<file path="src/rtl/traffic_countdown_display_pkg.sv">
// Shared types and constants for the traffic countdown display: lamp codes,
// phase durations, 7-segment patterns and the per-road counter step function.
package traffic_pkg;

    typedef logic [2:0] lamp_t;

    localparam lamp_t LAMP_G = 3'b100;
    localparam lamp_t LAMP_Y = 3'b010;
    localparam lamp_t LAMP_R = 3'b001;

    localparam logic [4:0] MAIN_G_DUR = 5'd15;
    localparam logic [4:0] MAIN_Y_DUR = 5'd3;
    localparam logic [4:0] MAIN_R_DUR = 5'd10;
    localparam logic [4:0] AUX_G_DUR  = 5'd7;
    localparam logic [4:0] AUX_Y_DUR  = 5'd3;
    localparam logic [4:0] AUX_R_DUR  = 5'd18;

    // Segment order {a,b,c,d,e,f,g}, active-high; index = digit value.
    localparam logic [9:0][6:0] SEG_DIGIT = {
        7'b1111011, 7'b1111111, 7'b1110000, 7'b1011111, 7'b1011011,
        7'b0110011, 7'b1111001, 7'b1101101, 7'b0110000, 7'b1111110
    };
    localparam logic [6:0] SEG_BLANK = 7'b0000000;
    localparam logic [6:0] SEG_DASH  = 7'b0000001;

    localparam logic [3:0] CODE_BLANK = 4'd10;
    localparam logic [3:0] CODE_DASH  = 4'd11;

    typedef struct packed {
        logic [4:0] cnt;
        logic       fault;
    } road_next_t;

    function automatic logic lamp_valid(input lamp_t lamp);
        return (lamp == LAMP_G) || (lamp == LAMP_Y) || (lamp == LAMP_R);
    endfunction

    // One road's next count: a phase change reloads even if a tick coincides.
    function automatic road_next_t road_step(
        input lamp_t      prev,
        input lamp_t      lamp,
        input logic [4:0] cnt,
        input logic       tick,
        input logic [4:0] dur_g,
        input logic [4:0] dur_y,
        input logic [4:0] dur_r
    );
        road_next_t r;
        r.cnt   = cnt;
        r.fault = 1'b0;
        if (!lamp_valid(lamp)) begin
            r.cnt   = 5'd0;
            r.fault = 1'b1;
        end else if (lamp != prev) begin
            r.cnt = (lamp == LAMP_G) ? dur_g : (lamp == LAMP_Y) ? dur_y : dur_r;
        end else if (tick) begin
            if (cnt > 5'd1)
                r.cnt = cnt - 5'd1;
            else if (cnt == 5'd1)
                r.fault = 1'b1;
        end
        return r;
    endfunction

endpackage

</file>
<file path="src/rtl/traffic_countdown_display_if.sv">
// Lamp/tick inputs and countdown/display outputs of the countdown display.
interface traffic_countdown_display_if;
    logic       sec_tick;
    logic [2:0] light_main;
    logic [2:0] light_auxiliary;
    logic [4:0] cnt_main;
    logic [4:0] cnt_aux;
    logic [6:0] seg;
    logic [3:0] an;
    logic       err;

    modport master (output sec_tick, light_main, light_auxiliary,
                    input  cnt_main, cnt_aux, seg, an, err);
    modport slave  (input  sec_tick, light_main, light_auxiliary,
                    output cnt_main, cnt_aux, seg, an, err);
endinterface

</file>
<file path="src/rtl/traffic_countdown_display_seg7.sv">
// Combinational 7-segment decoder: 0-9 digits, 10 blank, 11 dash.
module seg7_decoder
    import traffic_pkg::*;
(
    input  logic [3:0] code,
    output logic [6:0] seg
);
    always_comb begin
        seg = SEG_BLANK;
        case (code)
            4'd0, 4'd1, 4'd2, 4'd3, 4'd4,
            4'd5, 4'd6, 4'd7, 4'd8, 4'd9: seg = SEG_DIGIT[code];
            CODE_DASH:                    seg = SEG_DASH;
            default:                      seg = SEG_BLANK;
        endcase
    end
endmodule

</file>
<file path="src/rtl/traffic_countdown_display.sv">
// Per-road countdown tracking of the traffic controller plus a 4-digit
// multiplexed 7-segment display of both counts.
module traffic_countdown_display
    import traffic_pkg::*;
#(
    parameter logic [15:0] SCAN_DIV = 16'd50000
) (
    input  logic                          clk,
    input  logic                          RST,
    traffic_countdown_display_if.slave    bus
);
    localparam logic [15:0] DIV_LAST = SCAN_DIV - 16'd1;

    lamp_t       prev_main, prev_aux;
    logic [4:0]  cnt_main_q, cnt_aux_q;
    logic        err_q;
    logic [15:0] div_q;
    logic [1:0]  idx_q;
    logic [3:0]  an_q;
    logic [6:0]  seg_q;

    road_next_t  nxt_main, nxt_aux;
    logic [4:0]  disp_cnt;
    logic        disp_bad, tens;
    logic [3:0]  units, code;
    logic [6:0]  seg_dec;

    assign nxt_main = road_step(prev_main, bus.light_main, cnt_main_q, bus.sec_tick,
                                MAIN_G_DUR, MAIN_Y_DUR, MAIN_R_DUR);
    assign nxt_aux  = road_step(prev_aux, bus.light_auxiliary, cnt_aux_q, bus.sec_tick,
                                AUX_G_DUR, AUX_Y_DUR, AUX_R_DUR);

    // idx 3/2 show the main road, 1/0 the auxiliary; odd index is the tens digit.
    always_comb begin
        disp_cnt = idx_q[1] ? cnt_main_q : cnt_aux_q;
        disp_bad = idx_q[1] ? !lamp_valid(bus.light_main) : !lamp_valid(bus.light_auxiliary);
        tens     = (disp_cnt >= 5'd10);
        units    = 4'(tens ? disp_cnt - 5'd10 : disp_cnt);
        if (disp_bad)
            code = CODE_DASH;
        else if (idx_q[0])
            code = tens ? 4'd1 : CODE_BLANK;
        else
            code = units;
    end

    seg7_decoder u_dec (
        .code (code),
        .seg  (seg_dec)
    );

    always_ff @(posedge clk) begin
        if (RST) begin
            prev_main  <= LAMP_G;
            prev_aux   <= LAMP_R;
            cnt_main_q <= MAIN_G_DUR;
            cnt_aux_q  <= AUX_R_DUR;
            err_q      <= 1'b0;
            div_q      <= 16'd0;
            idx_q      <= 2'd3;
            an_q       <= 4'b0111;
            seg_q      <= SEG_DIGIT[1];
        end else begin
            prev_main  <= bus.light_main;
            prev_aux   <= bus.light_auxiliary;
            cnt_main_q <= nxt_main.cnt;
            cnt_aux_q  <= nxt_aux.cnt;
            err_q      <= err_q | nxt_main.fault | nxt_aux.fault;
            if (div_q == DIV_LAST) begin
                div_q <= 16'd0;
                idx_q <= idx_q - 2'd1;
            end else begin
                div_q <= div_q + 16'd1;
            end
            // an and seg both register off the same index so they switch together.
            an_q  <= ~(4'b0001 << idx_q);
            seg_q <= seg_dec;
        end
    end

    assign bus.cnt_main = cnt_main_q;
    assign bus.cnt_aux  = cnt_aux_q;
    assign bus.err      = err_q;
    assign bus.an       = an_q;
    assign bus.seg      = seg_q;

endmodule

</file>
<file path="src/flat_wrapper.sv">
// flat-port wrapper written by rule: the top's interface ports become plain ports
module traffic_countdown_display_flat import traffic_pkg::*;
#(
    parameter logic [15:0] SCAN_DIV = 16'd50000
)
  (clk, RST, bus_sec_tick, bus_light_main, bus_light_auxiliary, bus_cnt_main, bus_cnt_aux, bus_seg, bus_an, bus_err);
  traffic_countdown_display_if bus_i ();
  input  logic clk;
  input  logic RST;
  input wire logic [$bits(bus_i.sec_tick)-1:0] bus_sec_tick;
  input wire logic [$bits(bus_i.light_main)-1:0] bus_light_main;
  input wire logic [$bits(bus_i.light_auxiliary)-1:0] bus_light_auxiliary;
  output wire logic [$bits(bus_i.cnt_main)-1:0] bus_cnt_main;
  output wire logic [$bits(bus_i.cnt_aux)-1:0] bus_cnt_aux;
  output wire logic [$bits(bus_i.seg)-1:0] bus_seg;
  output wire logic [$bits(bus_i.an)-1:0] bus_an;
  output wire logic [$bits(bus_i.err)-1:0] bus_err;
  assign bus_i.sec_tick = bus_sec_tick;
  assign bus_i.light_main = bus_light_main;
  assign bus_i.light_auxiliary = bus_light_auxiliary;
  assign bus_cnt_main = bus_i.cnt_main;
  assign bus_cnt_aux = bus_i.cnt_aux;
  assign bus_seg = bus_i.seg;
  assign bus_an = bus_i.an;
  assign bus_err = bus_i.err;
  traffic_countdown_display #(.SCAN_DIV(SCAN_DIV)) u_core (.clk(clk), .RST(RST), .bus(bus_i));
endmodule
</file>
<file path="config.mk">
export PLATFORM = asap7
export DESIGN_NAME = traffic_countdown_display_flat
export DESIGN_NICKNAME = d
export VERILOG_FILES = /design/src/rtl/traffic_countdown_display_pkg.sv /design/src/rtl/traffic_countdown_display_if.sv /design/src/rtl/traffic_countdown_display_seg7.sv /design/src/rtl/traffic_countdown_display.sv /design/src/flat_wrapper.sv
export SDC_FILE = /design/constraint.sdc
export NUM_CORES = 1
export LEC_CHECK = 0
export BUFFER_PORTS_ARGS = -buffer_cell BUFx2_ASAP7_75t_R
export CORE_UTILIZATION = 53
export CORNER = TC
export DETAILED_ROUTE_END_ITERATION = 8
export PLACE_DENSITY = 0.77
export SYNTH_ARGS = -nofsm -noshare
export SYNTH_HDL_FRONTEND = slang
export SYNTH_SLANG_ARGS = --single-unit
</file>
<file path="constraint.sdc">
# times in ps, capacitances in fF
create_clock -name clk -period 290 [get_ports clk]
set_input_delay 58 -clock clk [delete_from_list [all_inputs] [get_ports clk]]
set_output_delay 58 -clock clk [all_outputs]
set_load 2 [all_outputs]
</file>
=== After elaboration in Yosys (flattened, before gate mapping) ===
Memory sizes are Yosys's and may differ from the RTL's.
Index checks and enable logic that the tools add are counted.

* Div/mod/pow operators: 0
* Bitwise gates (word level): 5
* Reductions and logical operators: 19
* Equality and inequality tests: 25
* $add $sub $neg: 5
* Shift-type cells: 1
* Magnitude comparators: 4
* Multipliers: 0
* Multiplexer cells: 26

{| class="wikitable"
|+ Operators with widths
! cell !! number
|-
| two-way mux 5 bit || 9
|-
| two-way mux 4 bit || 5
|-
| two-way mux 6 bit || 3
|-
| adder 16 x 1 -> 16 bit (second input constant) || 1
|-
| equality test 16 bit (second input constant) || 1
|-
| equality test 4 x 3 -> 1 bit (second input constant) || 4
|-
| one-hot mux 7 bit (2 select lines) || 1
|-
| equality test 4 bit (second input constant) || 3
|-
| equality test 5 x 1 -> 1 bit (second input constant) || 2
|-
| > comparator 5 x 1 -> 1 bit (second input constant) || 2
|-
| OR reduction 10 bit || 1
|-
| subtractor 5 x 1 -> 5 bit (second input constant) || 2
|-
| equality test 4 x 2 -> 1 bit (second input constant) || 2
|-
| AND reduction 2 bit || 4
|-
| nonzero test 2 bit || 4
|-
| two-way mux 1 bit || 7
|-
| two-way mux 7 bit || 1
|-
| equality test 3 x 1 -> 1 bit (second input constant) || 2
|-
| equality test 3 x 2 -> 1 bit (second input constant) || 2
|-
| equality test 3 bit (second input constant) || 2
|-
| inequality test 3 bit || 2
|-
| inequality test 3 bit (second input constant) || 2
|-
| OR reduction 2 bit || 3
|-
| greater-or-equal comparator 5 x 4 -> 1 bit (second input constant) || 1
|-
| other kinds (13) || 19
|}

* Output and inout port bits: 22
* ROM bits: 112
* Flip-flop bits (word level): 46
* RAM bits: 0
* Latch bits: 0
* Memories: 1
* Logic and storage cells: 97

{| class="wikitable"
|+ Memories
! name !! depth !! bits a word !! rd ports !! clocked after memory_dff !! write ports !! RTL line !! text
|-
| (no name shown) || 16 || 7 || 1 || 0 || 0 || traffic_countdown_display_seg7.sv:12 || <nowiki>4'd5, 4'd6, 4'd7, 4'd8, 4'd9: seg = SEG_DIGIT[code];</nowiki>
|}

=== Depth between registers and ports, before layout ===
Gate-level depths: netlist of run 1.

* Depth in word-level cells: 9
* Mapped depth: 8
* Gate-level depth less buffers: 6

=== Hierarchy ===
Synthesis of run 1 repeated with hierarchy kept, for this count alone.

* Cells, all modules: 283
* Area total of the unflattened synthesis: 35.561 µm²

{| class="wikitable"
|+ By module, submodules not included
! module !! instances !! cells an instance !! area an instance (µm²) !! seq. area each (µm²)
|-
| traffic_countdown_display || 1 || 258 || 32.922 || 13.414
|-
| seg7_decoder || 1 || 25 || 2.639 || 0.000
|}

=== Least setup slack after synthesis of run 1 ===
Ideal clock, no wire load.

* Kind: reg2reg
* Start: register u_core.cnt_main_q[2] (netlist: u_core.bus.cnt_main[2])
* End: register u_core.seg_q[6] (netlist: u_core.bus.seg[6])
* Required time: 269.5 ps
* Path slack: -13.8 ps
* Data arrival time: 283.3 ps
* Cell stages (with the launch flop): 8
* Cells stage by stage: DFFHQNx1 -> AOI211x1 -> AO21x2 -> OA211x2 -> OR4x2 -> BUFx6f -> OAI21x1 -> AO33x2

* Word-level cells in the longest chain between the ends: 8
* Elaborated cells between the ends (all ways): 22
* Those cells by class: 1 x add/sub; 1 x order compare; 10 x eq/ne; 7 x mux; 2 x reduce/logical; 1 x memory

{| class="wikitable"
|+ Ends and longest elaborated chain
! item !! RTL line !! text
|-
| from (decl) || traffic_countdown_display.sv:15 || <nowiki>logic [4:0] cnt_main_q, cnt_aux_q;</nowiki>
|-
| from (signal assigned) || traffic_countdown_display.sv:66 || <nowiki>cnt_main_q <= nxt_main.cnt;</nowiki>
|-
| two-way mux 5 bit (*) || traffic_countdown_display.sv:35 || <nowiki>disp_cnt = idx_q[1] ? cnt_main_q : cnt_aux_q;</nowiki>
|-
| subtractor 4 bit or greater-or-equal comparator 5 x 4 -> 1 bit (tied branches) || traffic_countdown_display.sv:38, traffic_countdown_display.sv:37 ||
|-
| two-way mux 4 bit, on equally long branches || traffic_countdown_display.sv:38, traffic_countdown_display.sv:42 ||
|-
| two-way mux 4 bit (*) || traffic_countdown_display.sv:41 || <nowiki>else if (idx_q[0])</nowiki>
|-
| two-way mux 4 bit (*) || traffic_countdown_display.sv:39 || <nowiki>if (disp_bad)</nowiki>
|-
| memory read (16 x 7 bit), or another cell as far along || - ||
|-
| two-way mux 7 bit (implied by the code) or OR reduction 10 bit (tied branches) || traffic_countdown_display_seg7.sv:12, traffic_countdown_display_seg7.sv:10 ||
|-
| one-hot mux 7 bit (2 select lines) (*) || traffic_countdown_display_seg7.sv:10 || <nowiki>case (code)</nowiki>
|-
| to (signal assigned) || traffic_countdown_display.sv:62 || <nowiki>seg_q <= SEG_DIGIT[1];</nowiki>
|-
| to (signal assigned) || traffic_countdown_display.sv:77 || <nowiki>seg_q <= seg_dec;</nowiki>
|-
| to (decl) || traffic_countdown_display.sv:20 || <nowiki>logic [6:0] seg_q;</nowiki>
|}

Mark *: on every way between the ends. The rest lies on a longest branch, timed or not. The select of a mux whose other input is x is not followed.
A chain may end at the register's enable or synchronous reset.

=== Final worst setup path of run 1 ===
* Start: register u_core.idx_q[1]
* End: register u_core.seg_q[4] (netlist: u_core.bus.seg[4])

* Word-level cells in the longest chain between the ends: 8
* Elaborated cells between the ends (all ways): 23
* Those cells by class: 1 x add/sub; 1 x order compare; 10 x eq/ne; 8 x mux; 2 x reduce/logical; 1 x memory

{| class="wikitable"
|+ Ends and longest elaborated chain
! item !! RTL line !! text
|-
| from (decl) || traffic_countdown_display.sv:18 || <nowiki>logic [1:0] idx_q;</nowiki>
|-
| from (signal assigned) || traffic_countdown_display.sv:71 || <nowiki>idx_q <= idx_q - 2'd1;</nowiki>
|-
| two-way mux 5 bit || traffic_countdown_display.sv:35 ||
|-
| subtractor 4 bit or greater-or-equal comparator 5 x 4 -> 1 bit (tied branches) || traffic_countdown_display.sv:38, traffic_countdown_display.sv:37 ||
|-
| two-way mux 4 bit, on equally long branches || traffic_countdown_display.sv:38, traffic_countdown_display.sv:42 ||
|-
| two-way mux 4 bit || traffic_countdown_display.sv:41 ||
|-
| two-way mux 4 bit (*) || traffic_countdown_display.sv:39 ||
|-
| memory read (16 x 7 bit), or another cell as far along || - ||
|-
| two-way mux 7 bit (implied by the code) or OR reduction 10 bit (tied branches) || traffic_countdown_display_seg7.sv:12, traffic_countdown_display_seg7.sv:10 ||
|-
| one-hot mux 7 bit (2 select lines) (*) || traffic_countdown_display_seg7.sv:10 ||
|}

Marks and branches as above.

==> key figures, run 1 <==
Outcome
  • Status: finished with violations
  • Failing checks: setup timing

Timing
  • Tmin final: 301 ps
  • Fin crit share: 1.04
  • Pins Over Slew Limit: 0
  • Slew HR: 0.680
  • Fin. Hold Viols: 0
  • RSZ-0062 raised after global routing: true
  • F_max: 3330 MHz
  • Worst setup margin: -10.7 ps
  • Slew at the pin closest to its max-slew limit: 102 ps
  • Final setup viols: 6
  • Final Skew: 5.10 ps

Die
  • Die area: 110 um2
  • Num rows: 31
  • I/O pin total: 31
  • Starting Density: 0.539
  • Core Footprint: 70.5 um2
  • Die Width: 10.5 um
  • Die H: 10.5 um

Synth
  • Mean Syn Cell Area: 0.125 um2
  • Synth warnings: 1
  • #FFs+latches synth: 46
  • Area fraction of the dominant cell type after synthesis: 0.353
  • Sequential element share of the synthesized area: 0.353
  • Async S/R FF share, synth: 0
  • Synthesized Nets: 313
  • Largest cells by area after synthesis: DFFHQNx1, AND3x1, NAND2x1
  • Post-Syn Area: 38.0 um2
  • Post-synth top cells: DFFHQNx1, INVx1, AND3x1, NAND2x1, OR3x1
  • Top_reg_cell synth: DFFHQNx1
  • Top-count cell post-synth: DFFHQNx1
  • Synth unique cells: 37
  • Post-Syn Instances: 304
  • Yosys top cell by area: DFFHQNx1

CTS
  • CTS tree: done
  • Max clock buf depth: 2
  • Clk sinks: 46
  • Worst skew pair latency: 57 ps
  • Htree depth: 2
  • Root Buffer: BUFx2
  • Reg clk slew, reported paths: 44 ps
  • Hold_buf cts: 0
  • CTS buffer count: 5

Place
  • Port-buffer cells: 30
  • GP Congestion: 0.571
  • Post-detail-place hpwl: 514 um
  • Worst slack, placed: -13.6 ps

Routing
  • WL M2: 244 um
  • Via count: 2,821
  • DR vias/cell: 6.28
  • Antenna-violating nets left: 0
  • WL M4: 68 um
  • Iteration-0 DRC count of the detailed router: 75
  • First-pass DRT Iterations: 4
  • Top Metal Used: M5
  • Wire per inst: 1.47 um
  • WL final: 661 um
  • M3 routed WL: 336 um
  • Drt drc: 0

Cells and area
  • Nets: 395
  • Post-layout util: 0.669
  • Diode count: 0
  • FILL cells: 379
  • Area delta synth->final: 24.2%
  • Share of post-route cells with drive strength above 1: 0.437

Power and ir drop
  • Maximum VDD drop: 2990 uV
  • Int Power: 0.319 mW
  • Logic pwr share: 0.245
  • Sw frac: 0.273
  • Net switching power: 0.120 mW
  • Part of the power in the clock network: 0.302
  • PD cells: 9290 nW/um2
  • Flop pwr share: 0.453
  • Pleak: 45.2 nW

Global routing
  • Total track usage: 0.0748
  • Largest net degree at the start of global routing: 16
  • Number of global-route vias before repair: 2,620
  • Global-route wire length before repair: 1100 um
  • GRT Residual Overflow: 0

Setup path
  • Worst setup EP type: register
  • Crit path max fanout: 11
  • Worst path required time: 336 ps
  • CP startpoint kind: register
  • WP data arrival: 347 ps
  • Critical path class: reg -> reg

Hold path
  • Worst Hold Class: in -> reg

Job
  • Maxcap violations: 0
==> worst max-delay path, cell delays in order, from the launching register on <==
cell and delay (ps):
DFFHQNx1 61, BUFx6f 26, AND2x4 21, AO21x2 25, OA211x2 37, OR4x2 55
BUFx6f 26, AO21x1 23, AOI22x1 14
==> power by group through the flow <==
stage | combinational (mW) | clock (mW) | sequential [mW]
after CTS | 0.106 | 0.135 | 0.199
after global placement | 0.105 | 0 | 0.207
after global routing | 0.112 | 0.139 | 0.199
final | 0.108 | 0.132 | 0.199
after floorplan | 0.0731 | 0 | 0.208
after detailed placement | 0.106 | 0 | 0.207
==> state kept, by name, indices dropped and copies added (netlist names) <==
name / flops
u_core.prev_aux: 3
u_core.bus.an: 4
u_core.div_q: 16
u_core.bus.cnt_aux: 5
u_core.bus.err: 1
u_core.bus.seg: 7
u_core.prev_main: 3
u_core.idx_q: 2
u_core.bus.cnt_main: 5
==> final timing paths <==
kind / start / to / slack (ps) / depth (start not counted)
max: u_core.idx_q[1]$_SDFFE_PP1P_ / u_core.bus.seg[4]$_SDFF_PP1_ / -11 / 8
min: bus_light_main[0] / u_core.prev_main[0]$_SDFF_PP0_ / 33 / 3
max reg2reg: u_core.idx_q[1]$_SDFFE_PP1P_ / u_core.bus.seg[4]$_SDFF_PP1_ / -11 / 8
min reg2reg: u_core.div_q[12]$_SDFF_PP0_ / u_core.div_q[12]$_SDFF_PP0_ / 67 / 2
==> cells by family (layout without fill, tap and decap cells) <==
family                    count (synthesis)  count (layout)  synth area share
and+or+nand+nor                         128             128             0.309
AOI/OAI and AO/OA                        64              64             0.189
buffers and inverters                    50             133            0.0809
xor gates and xnor gates                 16              16            0.0679
DFF                                      46              46             0.353
==> layout by cell type (no fill, tap or decap), types with 2 or more instances in the layout <==
master,count
AND5x1,2
AND4x1,10
XOR2x2,5
AND2x2,12
NOR2x1,10
OA21x2,14
NAND2x1,25
XNOR2x2,10
AOI211x1,2
OR3x1,20
DFFHQNx1,46
OR2x2,13
OAI21x1,10
OR4x1,6
AO21x2,2
BUFx3,52
AND3x1,25
AO21x1,13
INVx1,33
BUFx6f,6
BUFx2,35
OA211x2,8
INVx2,3
AOI21x1,9
==> repair_timing <==
| item | CTS | global route |
|---|---|---|
| setup endpoints to repair | 6 | 8 |
| hold endpoints to repair | 0 | 0 |
| resized for setup | 0 | 1 |
| pin swaps | 1 | 5 |
| setup buffers | 2 | 4 |
==> through the flow <==
step	instance area, um2	setup TNS (ps)	hold slack (ps)	cells	power, mW
floorplan	38.0	-34.3	65.0	304	0.281
global placement	45.5	-52.8	67.9	435	0.312
detailed placement	45.5	-61.3	68.8	435	0.313
CTS	46.8	-44.5	30.4	445	0.439
global route	47.2	-86.3	28.2	449	0.451
finish	47.2	-54.1	32.9	449	0.439
==> final cells by class <==
type / count / area, um2 / area share
clock buffers: 7 / 1.01 / 0.0213
clock inverters: 1 / 0.102 / 0.00216
well taps: 62 / 1.81 / 0.0383
multi-input cells: 208 / 21.5 / 0.456
repair buffers: 89 / 7.73 / 0.164
flip-flops and latches: 46 / 13.4 / 0.284
inverters: 36 / 1.62 / 0.0343
==> per-layer routing <==
| metal | vias to the layer above | track usage |
|---|---|---|
| M4 | 14 | 0.0305 |
| M1 | 1197 | - |
| M7 | - | 0 |
| M2 | 1484 | 0.160 |
| M5 | 0 | 0.0161 |
| M3 | 126 | 0.156 |
| M6 | 0 | 0 |
Power figures use the tool's default switching activity.
==> run 2: changes to the inputs <==
--- a/config.mk
+++ b/config.mk
@@ -6,10 +6,10 @@
 export NUM_CORES = 1
 export LEC_CHECK = 0
 export BUFFER_PORTS_ARGS = -buffer_cell BUFx2_ASAP7_75t_R
-export CORE_UTILIZATION = 53
+export CORE_UTILIZATION = 59
 export CORNER = TC
 export DETAILED_ROUTE_END_ITERATION = 8
-export PLACE_DENSITY = 0.77
+export PLACE_DENSITY = 0.82
 export SYNTH_ARGS = -nofsm -noshare
 export SYNTH_HDL_FRONTEND = slang
 export SYNTH_SLANG_ARGS = --single-unit
==> constraint.sdc (replaced) <==
# times in ps, capacitances in fF
create_clock -name clk -period 280 [get_ports clk]
set_input_delay 56 -clock clk [delete_from_list [all_inputs] [get_ports clk]]
set_output_delay 56 -clock clk [all_outputs]
set_load 2 [all_outputs]
==> key figures, run 2 (synthesis results as in run 1) <==
Outcome
  • Status: finished with violations
  • Failing checks: setup timing

Hold path
  • Hold Path Sink: u_core.prev_main[0]$_SDFF_PP0_
  • Hold path depth: 3
  • Hold path startpoint: bus_light_main[0]
  • Worst Hold Class: in -> reg

Job
  • Maxcap violations: 0

Place
  • Port-buffer cells: 30
  • GP Congestion: 0.573
  • Post-detail-place hpwl: 558 um

CTS
  • CTS buffer count: 5
  • Worst skew pair latency: 57 ps
  • Htree depth: 2
  • Max clock buf depth: 2
  • Clk sinks: 46
  • Reg clk slew, reported paths: 44 ps
  • Hold_buf cts: 0
  • CTS tree: done
  • Root Buffer: BUFx2

Setup path
  • Worst stage delay on the critical path: 61 ps
  • Worst path required time: 334 ps
  • CP startpoint: u_core.idx_q[1]$_SDFFE_PP1P_
  • Crit path max fanout: 13
  • CP startpoint kind: register
  • Worst R2R Path Depth: 8
  • Critical-path cell list: BUFx6f, AND2x4, AO21x2, OA211x2, OR4x2, BUFx6f, AO21x1, OA211x2
  • Critical path class: reg -> reg
  • Reg2reg start: u_core.idx_q[1]$_SDFFE_PP1P_
  • Worst reg2reg setup slack: -27 ps
  • Worst setup EP type: register
  • WP data arrival: 361 ps
  • Reg2Reg Capture Point: u_core.bus.seg[3]$_SDFF_PP0_
  • Slowest CP cell: DFFHQNx1

Timing
  • Fin Setup TNS: -159 ps
  • Worst setup margin: -26.9 ps
  • Fin crit share: 1.10
  • Slew HR: 0.769
  • F_max: 3260 MHz
  • Final setup viols: 8
  • RSZ-0062 raised after global routing: true
  • Pins Over Slew Limit: 0
  • Fin. Hold Viols: 0
  • Slew at the pin closest to its max-slew limit: 73.9 ps
  • Final Skew: 6.67 ps
  • Tmin final: 307 ps

Cells and area
  • Post-layout util: 0.768
  • Most common cell after layout, fill and taps aside: BUFx3
  • Diode count: 0
  • Nets: 404
  • Share of post-route cells with drive strength above 1: 0.460
  • Area delta synth->final: 26.5%
  • Max reg flops: 16
  • Top reg by flops: u_core.div_q
  • Commonest non-fill, non-tap cells in the layout: BUFx3, DFFHQNx1, BUFx2

Global routing
  • Largest net degree at the start of global routing: 16
  • GRT Residual Overflow: 0
  • Global-route wire length before repair: 1190 um
  • Number of global-route vias before repair: 2,783
  • Total track usage: 0.0899

Routing
  • DR vias/cell: 6.36
  • First-pass DRT Iterations: 4
  • Antenna-violating nets left: 0
  • WL M2: 257 um
  • Iteration-0 DRC count of the detailed router: 46
  • WL final: 704 um
  • Wire per inst: 1.55 um
  • Drt drc: 0
  • WL M4: 75 um
  • Via count: 2,886
  • M3 routed WL: 363 um

Power and ir drop
  • Logic pwr share: 0.255
  • Flop pwr share: 0.446
  • Part of the power in the clock network: 0.299
  • Sw frac: 0.267
  • Net switching power: 0.123 mW
  • Int Power: 0.338 mW
  • Maximum VDD drop: 2570 uV
  • PD cells: 9590 nW/um2
  • Total power: 0.461 mW
  • Pleak: 46.8 nW

Die
  • Die Width: 10.0 um
  • Core Footprint: 62.6 um2
  • Die H: 10.0 um
  • Starting Density: 0.607
  • Num rows: 29
  • I/O pin total: 31
  • Die area: 101 um2
[run 2: cell count changes in the layout (fill, tap and decap cells not counted), sizes merged]
cell and change:
BUF +10, INV -1
[run 2: worst max-delay path by stage]
stage	endpoint	slack (ps)	cells after the start
2_1_floorplan	u_core.bus.seg[6]$_SDFF_PP0_	-21	7
4_1_cts	u_core.bus.seg[6]$_SDFF_PP0_	-25	8
5_1_grt	u_core.bus.seg[6]$_SDFF_PP0_	-32	8
6_report	u_core.bus.seg[3]$_SDFF_PP0_	-27	8
3_3_place_gp	u_core.bus.seg[3]$_SDFF_PP0_	-17	8
3_5_place_dp	u_core.bus.seg[3]$_SDFF_PP0_	-21	8
[run 2: power groups by stage]
stage / Clock [mW] / Sequential (mW) / Combinational [mW]
6_report: 0.138 / 0.206 / 0.118
5_1_grt: 0.145 / 0.206 / 0.122
4_1_cts: 0.139 / 0.206 / 0.116
3_5_place_dp: 0 / 0.214 / 0.115
3_3_place_gp: 0 / 0.214 / 0.114
2_1_floorplan: 0 / 0.215 / 0.0757
[run 2: worst max-delay path, delay by kind of cell, from the launching register on]
family          cells  cell delay, ps
compound gates      4             119
buf+inv             2              52
flops               1              61
simple gates        2              69
[run 2: cell type report]
class	instances	area, um2
Clock buffer	8	1.12
Fill cell	327	14.5
Inverter	36	1.63
Multi-Input combinational cell	208	21.7
Sequential cell	46	13.4
Tap cell	58	1.69
Timing Repair Buffer	98	8.56
[run 2: per-stage QoR]
stage | hold WS (ps) | std cells | setup WS [ps] | area, um2
floorplan | 63.0 | 304 | -21.2 | 38.0
global placement | 67.5 | 440 | -17.0 | 46.3
detailed placement | 68.1 | 440 | -21.3 | 46.3
CTS | 31.0 | 451 | -25.2 | 47.7
global route | 28.7 | 454 | -32.2 | 48.1
finish | 32.6 | 454 | -26.9 | 48.1
[run 2: timing repair]
item,CTS,global route
pin swaps,4,2
gates cloned,0,0
setup buffers,3,3
gates resized for setup,1,4
endpoints found under the setup margin,8,11
[run 2: routing by layer]
layer	share of wire	global-route usage	vias to the layer above
M7	0	0	-
M6	0	0	0
M5	0.011	0.0170	0
M4	0.11	0.0318	10
M3	0.52	0.194	145
M2	0.37	0.191	1516
M1	-	-	1215
==> run 3: changes to the inputs <==
--- a/config.mk
+++ b/config.mk
@@ -9,7 +9,9 @@
 export CORE_UTILIZATION = 59
 export CORNER = TC
 export DETAILED_ROUTE_END_ITERATION = 8
-export PLACE_DENSITY = 0.82
+export PLACE_DENSITY_LB_ADDON = 0.2
+export SKIP_CTS_REPAIR_TIMING = 1
+export SKIP_LAST_GASP = 1
 export SYNTH_ARGS = -nofsm -noshare
 export SYNTH_HDL_FRONTEND = slang
 export SYNTH_SLANG_ARGS = --single-unit
==> key figures, run 3 (synthesis results as in run 1) <==
Global routing
  • Largest net degree at the start of global routing: 15
  • Number of global-route vias before repair: 2,774
  • Total track usage: 0.0878
  • Global-route wire length before repair: 1150 um
  • GRT Residual Overflow: 0

Cells and area
  • Share of post-route cells with drive strength above 1: 0.445
  • Commonest non-fill, non-tap cells in the layout: BUFx3, DFFHQNx1, BUFx2
  • Diode count: 0
  • Final instance area: 47.4 um2
  • Most common cell after layout, fill and taps aside: BUFx3
  • Post-layout util: 0.757
  • Top reg by flops: u_core.div_q
  • Nets: 399
  • Max reg flops: 16
  • Area delta synth->final: 24.6%

Timing
  • Pins Over Slew Limit: 0
  • RSZ-0062 raised after global routing: true
  • F_max: 3200 MHz
  • Slew at the pin closest to its max-slew limit: 67.7 ps
  • Tmin final: 313 ps
  • Slew HR: 0.788
  • Final setup viols: 9
  • Fin crit share: 1.12
  • Final Skew: 7.85 ps
  • Worst setup margin: -32.5 ps
  • Fin. Hold Viols: 0

Outcome
  • Status: finished with violations
  • Failing checks: setup timing

Routing
  • DR vias/cell: 6.39
  • WL final: 680 um
  • First-pass DRT Iterations: 3
  • Drt drc: 0
  • Wire per inst: 1.51 um
  • Iteration-0 DRC count of the detailed router: 64
  • Via count: 2,867
  • Antenna-violating nets left: 0

Place
  • Post-detail-place hpwl: 535 um
  • Port-buffer cells: 30
  • Placed cell area: 45.9 um2
  • GP Congestion: 0.570

CTS
  • CTS buffer count: 5
  • Root Buffer: BUFx2
  • Worst skew pair latency: 58 ps
  • CTS tree: done
  • Max clock buf depth: 2
  • Clk sinks: 46
  • Reg clk slew, reported paths: 41 ps
  • Htree depth: 2

Die
  • Starting Density: 0.607
  • I/O pin total: 31
  • Num rows: 29
  • Die H: 10.0 um
  • Die area: 101 um2
  • Core Footprint: 62.6 um2
  • Die Width: 10.0 um

Setup path
  • Worst path required time: 335 ps
  • Worst setup EP type: register
  • Crit path max fanout: 13
  • Critical path class: reg -> reg
  • WP data arrival: 367 ps
  • CP startpoint kind: register

Power and ir drop
  • Part of the power in the clock network: 0.303
  • Net switching power: 0.122 mW
  • Maximum VDD drop: 2840 uV
  • Logic pwr share: 0.248
  • Int Power: 0.335 mW
  • Flop pwr share: 0.449
  • Sw frac: 0.267
  • Pleak: 45.4 nW
  • PD cells: 9670 nW/um2
  • Total power: 0.458 mW

Job
  • Maxcap violations: 0

Hold path
  • Worst Hold Class: in -> reg
## run 3: cell types whose count changed in the layout (fill, tap and decap cells not counted)
| cell | change |
|---|---|
| NOR2x1 | +1 |
| BUFx6f | -3 |
| AND4x2 | -1 |
| AND4x1 | +1 |
| NOR2x2 | -1 |
| BUFx2 | +1 |
| BUFx3 | -3 |
| INVx2 | -1 |
| INVx1 | +1 |
## run 3: worst paths after layout
kind                                      from  slack [ps]                            end  cells after the start
hold / removal          bus_light_auxiliary[2]          19  u_core.prev_aux[2]$_SDFF_PP0_                      2
hold reg to reg    u_core.div_q[13]$_SDFF_PP0_          67    u_core.div_q[13]$_SDFF_PP0_                      2
setup reg to reg  u_core.idx_q[1]$_SDFFE_PP1P_         -33   u_core.bus.seg[3]$_SDFF_PP0_                      8
setup / recovery  u_core.idx_q[1]$_SDFFE_PP1P_         -33   u_core.bus.seg[3]$_SDFF_PP0_                      8
## run 3: cell type report
type / instances / area, um2
clock buffer: 8 / 1.12
fill: 360 / 15.2
inverter: 36 / 1.62
multi-input combinational: 208 / 21.6
sequential: 46 / 13.4
tap: 58 / 1.69
timing repair buffer: 93 / 7.93
## run 3: metrics by stage
| stage | setup WS [ps] | hold slack [ps] | TNS (ps) | std cells |
|---|---|---|---|---|
| 3_5_place_dp | -23.1 | 68.6 | -130 | 438 |
| 5_1_grt | -36.2 | 13.2 | -222 | 449 |
| 3_3_place_gp | -19.6 | 68.0 | -108 | 438 |
| 4_1_cts | -30.1 | 17.1 | -172 | 446 |
| 6_report | -32.5 | 19.2 | -179 | 449 |
| 2_1_floorplan | -21.2 | 63.0 | -93.8 | 304 |
## run 3: worst max-delay path, cell delays in order (launching register included)
cell,delay (ps)
DFFHQNx1,65
BUFx6f,28
AND2x4,20
AO21x2,26
OA211x2,37
OR4x2,48
BUFx6f,26
AO21x1,24
OA211x2,36
## run 3: per-layer routing
layer  track usage  vias to the layer above  routed length (um)
M7               0                        -                   0
M2           0.182                     1489                 245
M4          0.0327                       15                  75
M6               0                        0                   0
M5          0.0234                        0                  13
M1               -                     1205                   -
M3           0.187                      158                 345
## run 3: power by group through the flow
| stage | clock network, mW | logic, mW | registers, mW |
|---|---|---|---|
| detailed placement | 0 | 0.112 | 0.214 |
| floorplan | 0 | 0.0757 | 0.215 |
| finish | 0.139 | 0.114 | 0.205 |
| global placement | 0 | 0.111 | 0.214 |
| global route | 0.145 | 0.119 | 0.206 |
| CTS | 0.140 | 0.113 | 0.206 |
